$ cat src/rtl/pi_read_responder.sv
// SPI mode-0 target for Pi read commands: cmd + 17-bit address, bus-read request, data byte on MISO.
// Optional PI_READ_BURST_EN: stream consecutive addresses until spi_cs_n rises.
module pi_read_responder #(
  parameter logic [5:0] CMD_READ       = 6'h01,
  parameter logic [7:0] TURN_BYTE      = 8'hA5,
  parameter logic [7:0] NOT_READY_BYTE = 8'hFF
) (
  input  logic        reset,
  input  logic        spi_sclk,
  input  logic        spi_cs_n,
  input  logic        spi_rx,
  output logic        spi_tx,
  output logic [16:0] pi_addr,
  output logic        pi_rw_b,
  output logic        pi_pending_out,
  input  logic        pi_done_in,
  input  logic [7:0]  pi_data_in,
  output logic        rd_err
);

  typedef enum logic [2:0] {IDLE, ADDR_HI, ADDR_LO, TURN, DATA, IGNORE} state_t;

  state_t      state, state_n;
  logic [2:0]  bit_cnt;
  logic [7:0]  rx_sr, tx_sr, tx_n, addr_hi, hi_n;
  logic        a16, a16_n, pend_n, err_n, rearm, rearm_n, sample;
  logic [16:0] addr_n;
  logic        frame_rst;

  assign frame_rst = reset | spi_cs_n;
  assign spi_tx    = tx_sr[7];
  assign pi_rw_b   = 1'b1;

  always_ff @(posedge spi_sclk or posedge frame_rst) begin
    if (frame_rst) rx_sr <= '0;
    else           rx_sr <= {rx_sr[6:0], spi_rx};
  end

  always_comb begin
    state_n = state;
    tx_n    = {tx_sr[6:0], 1'b0};
    pend_n  = pi_pending_out;
    addr_n  = pi_addr;
    err_n   = rd_err;
    a16_n   = a16;
    hi_n    = addr_hi;
    rearm_n = 1'b0;
    sample  = 1'b0;
`ifdef PI_READ_BURST_EN
    if (rearm) pend_n = 1'b1;
`endif
    if (bit_cnt == 3'd7) begin
      case (state)
        IDLE: begin
          if (rx_sr[7] && rx_sr[5:0] == CMD_READ) begin
            state_n = ADDR_HI;
            a16_n   = rx_sr[6];
          end else begin
            state_n = IGNORE;
          end
        end
        ADDR_HI: begin
          hi_n    = rx_sr;
          state_n = ADDR_LO;
        end
        ADDR_LO: begin
          addr_n  = {a16, addr_hi, rx_sr};
          pend_n  = 1'b1;
          tx_n    = TURN_BYTE;
          state_n = TURN;
        end
        TURN: begin
          sample  = 1'b1;
          state_n = DATA;
        end
        DATA: begin
`ifdef PI_READ_BURST_EN
          sample  = 1'b1;
`else
          tx_n    = '0;
          state_n = IGNORE;
`endif
        end
        default: state_n = IGNORE;
      endcase
    end
    if (sample) begin
      pend_n = 1'b0;
      if (pi_done_in) begin
        tx_n = pi_data_in;
      end else begin
        tx_n  = NOT_READY_BYTE;
        err_n = 1'b1;
      end
`ifdef PI_READ_BURST_EN
      // Next address goes out after one idle sclk so the arbiter sees pending low.
      addr_n  = pi_addr + 17'd1;
      rearm_n = 1'b1;
`endif
    end
  end

  always_ff @(negedge spi_sclk or posedge frame_rst) begin
    if (frame_rst) begin
      state          <= IDLE;
      bit_cnt        <= '0;
      tx_sr          <= '0;
      pi_pending_out <= 1'b0;
      a16            <= 1'b0;
      addr_hi        <= '0;
      rearm          <= 1'b0;
    end else begin
      state          <= state_n;
      bit_cnt        <= bit_cnt + 3'd1;
      tx_sr          <= tx_n;
      pi_pending_out <= pend_n;
      a16            <= a16_n;
      addr_hi        <= hi_n;
      rearm          <= rearm_n;
    end
  end

  // Address and error flag survive spi_cs_n; only the global reset clears them.
  always_ff @(negedge spi_sclk or posedge reset) begin
    if (reset) begin
      pi_addr <= '0;
      rd_err  <= 1'b0;
    end else if (!spi_cs_n) begin
      pi_addr <= addr_n;
      rd_err  <= err_n;
    end
  end

endmodule

$ cat config.mk
export PLATFORM = ihp-sg13g2
export DESIGN_NAME = pi_read_responder
export DESIGN_NICKNAME = d
export VERILOG_FILES = /design/src/rtl/pi_read_responder.sv
export SDC_FILE = /design/constraint.sdc
export NUM_CORES = 1
export LEC_CHECK = 0
export ABC_AREA = 1
export BUFFER_PORTS_ARGS = -buffer_cell sg13g2_buf_4
export CAP_MARGIN = 40
export CORE_MARGIN = 35
export CORE_UTILIZATION = 40
export CTS_BUF_LIST = sg13g2_buf_4 sg13g2_buf_8
export CTS_CLUSTER_SIZE = 6
export DETAILED_ROUTE_END_ITERATION = 10
export PLACE_DENSITY = 0.67
export RECOVER_POWER = 25
export SYNTH_ARGS = -nofsm -noshare
export SYNTH_HDL_FRONTEND = slang
export SYNTH_SLANG_ARGS = --single-unit
$ cat constraint.sdc
create_clock -name spi_sclk -period 1.9 [get_ports spi_sclk]
set_input_delay 0.475 -clock spi_sclk [delete_from_list [all_inputs] [get_ports spi_sclk]]
set_output_delay 0.475 -clock spi_sclk [all_outputs]
set_load 0.005 [all_outputs]
# Word-level counts from Yosys, hierarchy flattened
# Index checks and enable logic that the tools add are counted.
[word_totals]
register_bits = 50
latch_bits = 0
ram_bits = 0
romBits = 0
input_bits = 13
output_inout_bits = 21
word_cells = 39
mem_count = 0
[op_classes]
add_sub_neg = 1
n_mul = 0
n_div = 0
order_cmp = 0
n_eq_ne = 6
n_shift = 0
n_mux = 11
n_bitwise = 3
n_reduce_logical = 9
[ops]
columns = ["cell", "n"]
rows = [
  ["$mux 8", 3],
  ["$pmux 8 s2", 1],
  ["$pmux 3 s4", 1],
  ["$reduce_and 3->1", 3],
  ["$eq 3x2->1 const B", 2],
  ["$eq 3x3->1 const B", 2],
  ["$eq 6x1->1 const B", 1],
  ["$mux 1", 5],
  ["$reduce_and 2->1", 2],
  ["$reduce_bool 2->1", 2],
  ["$add 3x1->3 const B", 1],
  ["$eq 3x1->1 const B", 1],
  ["$logic_not 3->1", 1],
  ["$mux 3", 1],
  ["$not 1->1", 2],
  ["$logic_and 1x1->1", 1],
  ["$or 1x1->1", 1],
]

# Depth between registers and ports, before layout
# Gate-level depths: netlist (run 1).
[depth]
word_depth = 5
mapped_depth = 8
depth_no_buf = 7

==> results of run 1 <==
[area by class of cell]
class                   instances  area [um^2]
clock buffers                   9          131
clock inverters                49          267
fillers                       473         3610
inverters                      27          149
multi-input cells             111         1010
flip-flops and latches         50         2490
tie cells                       1         7.26
repair buffers                 80         1090
[registers in the layout, indices dropped and copies added, names as in the netlist]
name and cells:
bit_cnt 3, pi_pending_out 1, rd_err 1, tx_sr 8
pi_addr 17, addr_hi 8, state 3, a16 1
rx_sr 8
[per-stage QoR]
stage | std cells | power [mW] | TNS, ns | setup WS [ns] | cell area [um^2]
floorplan | 197 | 1.54 | -7.96 | -0.332 | 3750
global placement | 249 | 1.60 | -3.54 | -0.0874 | 4400
detailed placement | 249 | 1.60 | -3.85 | -0.126 | 4400
CTS | 320 | 2.15 | -0.413 | -0.0455 | 5100
global route | 327 | 2.23 | -1.90 | -0.0760 | 5140
finish | 327 | 2.14 | -0.626 | -0.0353 | 5140
[cell usage in the layout (no fill, tap or decap), drive strengths merged, types with 2 or more instances in the layout]
cell / instances
a21oi: 18
buf: 88
o21ai: 18
nor2b: 2
inv: 76
nand3: 11
nor3: 5
dfrbpq: 50
nand2: 31
nor2: 23
[metal layers]
layer   part of all wire  routed length [um]  global-route usage  vias up
Metal1                 -                   -                   -      914
Metal2              0.57                4060              0.0882      628
Metal3              0.42                3010              0.0553       13
Metal4            0.0056                  40                   0        0
Metal5                 0                   0                   0        -
[worst max path at each step]
stage,startpoint,to,slack [ns]
2_1_floorplan,spi_cs_n,a16$_DFFE_NP0P_,-0.33
3_3_place_gp,spi_cs_n,tx_sr[7]$_DFF_NP0_,-0.09
6_report,spi_cs_n,tx_sr[7]$_DFF_NP0_,-0.04
4_1_cts,pi_addr[3]$_DFFE_NP0P_,pi_addr[3],-0.05
3_5_place_dp,pi_done_in,tx_sr[2]$_DFF_NP0_,-0.13
5_1_grt,pi_addr[7]$_DFFE_NP0P_,pi_addr[7],-0.08
[power groups by stage]
stage	registers [mW]	logic, mW	clock network, mW
4_1_cts	1.42	0.108	0.618
3_5_place_dp	1.42	0.0833	0.0964
5_1_grt	1.42	0.117	0.691
3_3_place_gp	1.42	0.0829	0.0964
6_report	1.42	0.106	0.614
2_1_floorplan	1.42	0.0275	0.0964
[cell families (layout without fill, tap and decap cells)]
family,after synthesis,in the layout,synth area share
and+or+nand+nor,72,72,0.167
DFF,50,50,0.655
other,1,1,0.00194
AOI/OAI and AO/OA,37,37,0.0966
buffers and inverters,35,165,0.0718
xor gates and xnor gates,2,2,0.00776
[worst max-delay path, delay by kind of cell]
kind	cells	cell delay (ns)
buffers and inverters	2	0.32
and+or+nand+nor	1	0.27
[timing repair]
item | 4_1_cts | 5_1_grt
endpoints found under the hold margin | 0 | 0
setup buffers | 14 | 7
resized for setup | 38 | 2
setup endpoints to repair | 20 | 20
==> metrics.cfg, run 1 <==
[outcome]
status=complete, but fails checks
violations=setup timing

[floorplan]
nWellTaps=0
std_cell_rows=24
initial_core_util=0.427
die-width_um=167
ioPinCount=34
die-height_um=167
core_um2=8750
die-area_um2=27800

[sta]
slew_violations=0
max_slew_margin=0.871
hold_viol=0
setup_viol=36
tightestPinTransition_ns=0.324
rsz0062_at_grt=yes
fin_ws_ns=-0.0353
drv_fanout=0
fin_skew_ns=0.0143
hold_slack_ns=0.208

[synthesis]
synthDistinctLibCells=20
ys_top_cells_by_count=dfrbpq_1, inv_1, nand2_1
netlist_instances=197
synth_nets=210
netlist.top_cell.by_area=dfrbpq_1
synth_area_leaders=dfrbpq_1, o21ai_1, inv_1
synth_ff_type=dfrbpq_1
synth_seq_cells=50
ys_seq_area_frac=0.655
synth_top_area_frac=0.655
syn_avg_cell_area_um2=19.0
synth_most_common_cell=dfrbpq_1
syn-cell-area_um2=3740
yosysWarnings=1

[power]
seqPwrFrac=0.664
max-vdd-ir-drop_uv=2730
p_comb_frac=0.050
p_sw_mw=0.413
power.leakage_nw=261
powerDensity_nw_per_um2=417
swShare=0.193
p_int_mw=1.73
clock_power_share=0.287

[grt]
antenna_found_initial=0
grt_pass1_vias=1687
overflow=0
grt_usage=0.0350
grt_max_degree=9
grt_pass1_wl_um=11000

[routing]
ant_nets=0
firstDrtPassIters=4
drtIter0Drc=56
wl_per_cell_um=21.8
wirelength_um=7110
drc=0
viasPerCell=4.76
vias=1555

[hold_path]
hold_class=flip-flop to flip-flop
worstHoldPathCells=0
worstHoldStart=rx_sr[5]$_DFF_PP0_
holdPathEnd=rx_sr[6]$_DFF_PP0_

[layout]
utilization=0.587
nets=335
drive_gt1_frac=0.275
diodes=0
area_growth_pct=37.5

[worst_setup_path]
arrival_ns=1.07
worstPathRequired_ns=1.03
criticalPathCategory=input pin to async pin
rrSetupSlack_ns=0.14
r2r_start=rx_sr[1]$_DFF_PP0_
path_max_fanout=8
slowest_stage=nor2_1
r2r_end=a16$_DFFE_NP0P_
critPathLaunchType=input pin
slowest_delay_ns=0.27
crit_path_cell_trace=buf_1 > nor2_1 > buf_4
cp-end-kind=async pin
worst_r2r_path_depth=5

[clock_tree]
cts_buffer_depth=2
hold_buffers=0
cts_tree=done
cts_buffers=9
path_clk_slew_ns=0.05
worstSkewPairLatency_ns=0.24
cts_root_buffer=buf_4
cts.sinks=50
htreeDepth=3

[job]
drv_cap=0

[placement]
place_congestion=0.488
dp_hpwl_um=4880
port_buffers=32

Power figures use the tool's default switching activity.
==> run 2, diff against run 1 <==
--- a/config.mk
+++ b/config.mk
@@ -14,7 +14,7 @@
 export CTS_CLUSTER_SIZE = 6
 export DETAILED_ROUTE_END_ITERATION = 10
 export PLACE_DENSITY = 0.67
-export RECOVER_POWER = 25
+export SKIP_LAST_GASP = 1
 export SYNTH_ARGS = -nofsm -noshare
 export SYNTH_HDL_FRONTEND = slang
 export SYNTH_SLANG_ARGS = --single-unit
==> metrics.cfg, run 2 (synthesis results as in run 1) <==
[clock_tree]
path_clk_slew_ns=0.05  ; about the same
cts_buffers=9  ; unchanged
cts_root_buffer=buf_4  ; unchanged
cts_buffer_depth=2  ; unchanged
htreeDepth=3  ; unchanged
worstSkewPairLatency_ns=0.24  ; about the same
cts_tree=done  ; unchanged
cts.sinks=50  ; unchanged

[worst_setup_path]
crit_path_cell_trace=buf_8  ; was buf_1 > nor2_1 > buf_4
slowest_delay_ns=0.20  ; was 0.27 ns
rrSetupSlack_ns=0.14  ; about the same
worst_r2r_path_depth=5  ; unchanged
cp_num_buf_inv=1  ; was 2
r2r_end=a16$_DFFE_NP0P_  ; unchanged
arrival_ns=1.46  ; was 1.07 ns
critPathLaunchType=flip-flop  ; was input pin
cp-end-kind=primary output  ; was async pin
worstPathRequired_ns=1.42  ; was 1.03 ns
criticalPathCategory=flip-flop to primary output  ; was input pin to async pin
slowest_stage=dfrbpq_2  ; was nor2_1
path_max_fanout=2  ; was 8
r2r_start=rx_sr[1]$_DFF_PP0_  ; unchanged
critPathTopFamily=flip-flops  ; was buffers and inverters

[sta]
fin_skew_ns=0.0143  ; about the same
drv_fanout=0  ; unchanged
hold_slack_ns=0.208  ; about the same
max_slew_margin=0.920  ; was 0.871
setup_viol=18  ; was 36
setup_tns_ns=-0.216  ; was -0.626 ns
hold_viol=0  ; unchanged
slew_violations=0  ; unchanged
tightestPinTransition_ns=0.200  ; was 0.324 ns
fin_ws_ns=-0.0322  ; was -0.0353 ns
rsz0062_at_grt=yes  ; unchanged

[routing]
drtIter0Drc=56  ; unchanged
wirelength_um=7110  ; about the same
wl_per_cell_um=21.7  ; was 21.8 um
viasPerCell=4.79  ; was 4.76
drc=0  ; unchanged
ant_nets=0  ; unchanged
firstDrtPassIters=4  ; unchanged
vias=1566  ; was 1,555

[placement]
place_congestion=0.488  ; unchanged
port_buffers=32  ; unchanged
dp_hpwl_um=4880  ; unchanged
dp_cells=249  ; unchanged
placed_cell_area_um2=4400  ; unchanged
pre_cts_ws_ns=-0.126  ; unchanged

[layout]
regMostFlops=pi_addr  ; unchanged
nets=335  ; unchanged
final_cells=327  ; unchanged
fillers=471  ; was 473
largest_reg_flops=17  ; unchanged
utilization=0.589  ; was 0.587
drive_gt1_frac=0.291  ; was 0.275
layout_common_cells=inv_1, buf_1, dfrbpq_1  ; unchanged
area_growth_pct=37.9  ; was 37.5%
multi_input_area_um2=1020  ; was 1010 um^2
postLayoutCellArea_um2=5160  ; was 5140 um^2
layout_commonest_cell=inv_1  ; unchanged
diodes=0  ; unchanged
register_area_um2=2490  ; unchanged

[floorplan]
ioPinCount=34  ; unchanged
nWellTaps=0  ; unchanged
initial_core_util=0.427  ; unchanged
die-height_um=167  ; unchanged
die-width_um=167  ; unchanged
core_um2=8750  ; unchanged
die-area_um2=27800  ; unchanged
std_cell_rows=24  ; unchanged

[grt]
overflow=0  ; unchanged
antenna_found_initial=0  ; unchanged
grt_pass1_wl_um=11000  ; unchanged
grt_usage=0.0350  ; unchanged
grt_max_degree=9  ; unchanged
grt_pass1_vias=1687  ; unchanged

[power]
max-vdd-ir-drop_uv=2780  ; was 2730 uV
p_comb_frac=0.050  ; about the same
power.leakage_nw=260  ; was 261 nW
powerDensity_nw_per_um2=415  ; was 417 nW/um^2
p_total_mw=2.14  ; about the same
seqPwrFrac=0.663  ; was 0.664
swShare=0.193  ; about the same
p_sw_mw=0.413  ; about the same
p_int_mw=1.73  ; about the same
clock_power_share=0.287  ; about the same

[job]
drv_cap=0  ; unchanged

[hold_path]
worstHoldStart=rx_sr[5]$_DFF_PP0_  ; unchanged
hold_class=flip-flop to flip-flop  ; unchanged
worstHoldPathCells=0  ; unchanged
holdPathEnd=rx_sr[6]$_DFF_PP0_  ; unchanged

[outcome]
status=complete, but fails checks  ; unchanged
violations=setup timing  ; unchanged

-- run 2: how the worst max path moves through the flow --
stage                                start  depth (start not counted)  slack [ns]                  to
CTS                 pi_addr[3]$_DFFE_NP0P_                          1       -0.05          pi_addr[3]
detailed placement              pi_done_in                          7       -0.13  tx_sr[2]$_DFF_NP0_
global route        pi_addr[7]$_DFFE_NP0P_                          1       -0.08          pi_addr[7]
global placement                  spi_cs_n                          3       -0.09  tx_sr[7]$_DFF_NP0_
finish              pi_addr[7]$_DFFE_NP0P_                          1       -0.03          pi_addr[7]
floorplan                         spi_cs_n                          1       -0.33     a16$_DFFE_NP0P_
-- run 2: metal layers --
metal / vias up / global-route usage / wire [um]
Metal4: 0 / 0 / 44
Metal3: 15 / 0.0553 / 3040
Metal5: - / 0 / 0
Metal2: 636 / 0.0882 / 4020
Metal1: 915 / - / -
-- run 2: what timing repair did --
| action | 4_1_cts | 5_1_grt |
|---|---|---|
| resized for setup | 38 | 2 |
| gates cloned | 0 | 0 |
| setup buffers | 14 | 7 |
| endpoints found under the setup margin | 20 | 20 |
| hold endpoints to repair | 0 | 0 |
| hold buffers | 0 | 0 |
-- run 2: layout make-up --
cell class / instances / share of cell area
clock buffers: 9 / 0.0253
clock inverters: 49 / 0.0517
inverters: 27 / 0.0288
multi-input cells: 111 / 0.197
flip-flops and latches: 50 / 0.482
tie cells: 1 / 0.00141
repair buffers: 80 / 0.214
-- run 2: power groups by stage --
| stage | clock network (mW) | logic, mW | registers (mW) |
|---|---|---|---|
| 4_1_cts | 0.618 | 0.108 | 1.42 |
| 6_report | 0.614 | 0.107 | 1.42 |
| 3_3_place_gp | 0.0964 | 0.0829 | 1.42 |
| 5_1_grt | 0.691 | 0.119 | 1.42 |
| 2_1_floorplan | 0.0964 | 0.0275 | 1.42 |
| 3_5_place_dp | 0.0964 | 0.0833 | 1.42 |
==> run 3, diff against run 2 <==
--- a/config.mk
+++ b/config.mk
@@ -8,12 +8,15 @@
 export ABC_AREA = 1
 export BUFFER_PORTS_ARGS = -buffer_cell sg13g2_buf_4
 export CAP_MARGIN = 40
+export CELL_PAD_IN_SITES_DETAIL_PLACEMENT = 1
+export CELL_PAD_IN_SITES_GLOBAL_PLACEMENT = 1
 export CORE_MARGIN = 35
 export CORE_UTILIZATION = 40
 export CTS_BUF_LIST = sg13g2_buf_4 sg13g2_buf_8
 export CTS_CLUSTER_SIZE = 6
 export DETAILED_ROUTE_END_ITERATION = 10
-export PLACE_DENSITY = 0.67
+export PLACE_DENSITY = 0.76
+export REMOVE_ABC_BUFFERS = 1
 export SKIP_LAST_GASP = 1
 export SYNTH_ARGS = -nofsm -noshare
 export SYNTH_HDL_FRONTEND = slang
==> constraint.sdc (replaced) <==
create_clock -name spi_sclk -period 2.1 [get_ports spi_sclk]
set_input_delay 0.525 -clock spi_sclk [delete_from_list [all_inputs] [get_ports spi_sclk]]
set_output_delay 0.525 -clock spi_sclk [all_outputs]
set_load 0.005 [all_outputs]
==> metrics.cfg, run 3 (synthesis results as in run 1) <==
[hold_path]
worstHoldPathCells=0  ; unchanged
hold_class=flip-flop to flip-flop  ; unchanged
worstHoldStart=rx_sr[2]$_DFF_PP0_  ; was rx_sr[5]$_DFF_PP0_
holdPathEnd=rx_sr[3]$_DFF_PP0_  ; was rx_sr[6]$_DFF_PP0_

[worst_setup_path]
criticalPathCategory=flip-flop to primary output  ; unchanged
cp-end-kind=primary output  ; unchanged
path_max_fanout=2  ; unchanged
slowest_delay_ns=0.20  ; about the same
critPathLaunchType=flip-flop  ; unchanged
arrival_ns=1.57  ; was 1.46 ns
critPathTopFamily=flip-flops  ; unchanged
worstPathRequired_ns=1.57  ; was 1.42 ns
crit_path_cell_trace=buf_8  ; unchanged
r2r_start=rx_sr[1]$_DFF_PP0_  ; unchanged
r2r_end=a16$_DFFE_NP0P_  ; unchanged
cp_num_buf_inv=1  ; unchanged
rrSetupSlack_ns=0.19  ; was 0.14 ns
cp.depth=1  ; unchanged
slowest_stage=dfrbpq_2  ; unchanged
worst_r2r_path_depth=6  ; was 5

[grt]
grt_pass1_vias=1783  ; was 1,687
grt_pass1_wl_um=12100  ; was 11,000 um
grt_max_degree=9  ; unchanged
grt_usage=0.0385  ; was 0.0350
antenna_found_initial=0  ; unchanged
overflow=0  ; unchanged

[routing]
firstDrtPassIters=4  ; unchanged
wl_per_cell_um=24.1  ; was 21.7 um
drc=0  ; unchanged
ant_nets=0  ; unchanged
viasPerCell=5.08  ; was 4.79
vias=1647  ; was 1,566
drtIter0Drc=95  ; was 56
wirelength_um=7810  ; was 7110 um

[clock_tree]
hold_buffers=0  ; unchanged
cts_tree=done  ; unchanged
cts.sinks=50  ; unchanged
htreeDepth=3  ; unchanged
worstSkewPairLatency_ns=0.24  ; about the same
cts_buffer_depth=2  ; unchanged
cts_root_buffer=buf_4  ; unchanged
cts_buffers=9  ; unchanged
path_clk_slew_ns=0.05  ; about the same

[placement]
place_congestion=0.483  ; was 0.488
port_buffers=32  ; unchanged
placed_cell_area_um2=4480  ; was 4400 um^2
dp_hpwl_um=5380  ; was 4880 um

[layout]
diodes=0  ; unchanged
layout_commonest_cell=inv_1  ; unchanged
nets=332  ; was 335
area_growth_pct=39.4  ; was 37.9%
layout_common_cells=inv_1, dfrbpq_1, buf_8  ; was inv_1, buf_1, dfrbpq_1
largest_reg_flops=17  ; unchanged
drive_gt1_frac=0.306  ; was 0.291
postLayoutCellArea_um2=5210  ; was 5160 um^2
regMostFlops=pi_addr  ; unchanged

[power]
power.leakage_nw=227  ; was 260 nW
p_total_mw=1.97  ; was 2.14 mW
powerDensity_nw_per_um2=377  ; was 415 nW/um^2
max-vdd-ir-drop_uv=3180  ; was 2780 uV

[sta]
hold_slack_ns=0.214  ; was 0.208 ns
hold_viol=0  ; unchanged
setup_viol=0  ; was 18
max_slew_margin=0.912  ; was 0.920
slew_violations=0  ; unchanged
tightestPinTransition_ns=0.220  ; was 0.200 ns
fin_skew_ns=0.0167  ; was 0.0143 ns
drv_fanout=0  ; unchanged
rsz0062_at_grt=yes  ; unchanged

[floorplan]
die-height_um=167  ; unchanged
die-area_um2=27800  ; unchanged
core_um2=8750  ; unchanged
die-width_um=167  ; unchanged
ioPinCount=34  ; unchanged
std_cell_rows=24  ; unchanged
initial_core_util=0.427  ; unchanged
nWellTaps=0  ; unchanged

[job]
drv_cap=0  ; unchanged

[outcome]
status=finished, final reports clean  ; was complete, but fails checks

run 3: cell count changes in the layout (fill, tap and decap cells not counted), sizes merged:
cell / delta
buf: -3
run 3: where the power goes:
group	switching, mW	internal (mW)	total, mW
Clock	0.349	0.231	0.581
Sequential	0.0124	1.27	1.29
Combinational	0.0380	0.0640	0.102
run 3: layer usage:
metal	share of wire	global-route usage	routed length (um)
Metal2	0.61	0.103	4750
Metal3	0.39	0.0554	3020
Metal4	0.0055	0	43
Metal5	0	0	0
run 3: through the flow:
stage                     worst slack (ns)   util  cells  setup TNS [ns]
final                              0.00947  0.596    324               0
after global placement             -0.0684  0.511    248           -1.37
after CTS                         -0.00807  0.566    313        -0.00807
after global routing               -0.0369  0.596    324          -0.316
after floorplan                     -0.862      -    190          -25.01
after detailed placement           -0.0722  0.511    248           -1.70
run 3: final cells by class:
type | count | area (um^2)
fill | 567 | 3540
multi-input combinational | 111 | 1010
sequential | 50 | 2490
tie | 1 | 7.26
inverter | 27 | 147
clock buffer | 9 | 131
clock inverter | 49 | 267
timing repair buffer | 77 | 1160
run 3: how the worst max path moves through the flow:
stage | start | to
floorplan | spi_cs_n | a16$_DFFE_NP0P_
global placement | pi_done_in | tx_sr[1]$_DFF_NP0_
detailed placement | pi_done_in | tx_sr[1]$_DFF_NP0_
CTS | pi_addr[1]$_DFFE_NP0P_ | pi_addr[1]
global route | pi_addr[1]$_DFFE_NP0P_ | pi_addr[1]
finish | pi_addr[1]$_DFFE_NP0P_ | pi_addr[1]
run 3: repair_timing:
item / CTS / global route
cloned: 0 / 0
setup endpoints to repair: 9 / 20
setup buffers: 8 / 11
gates resized for setup: 9 / 30
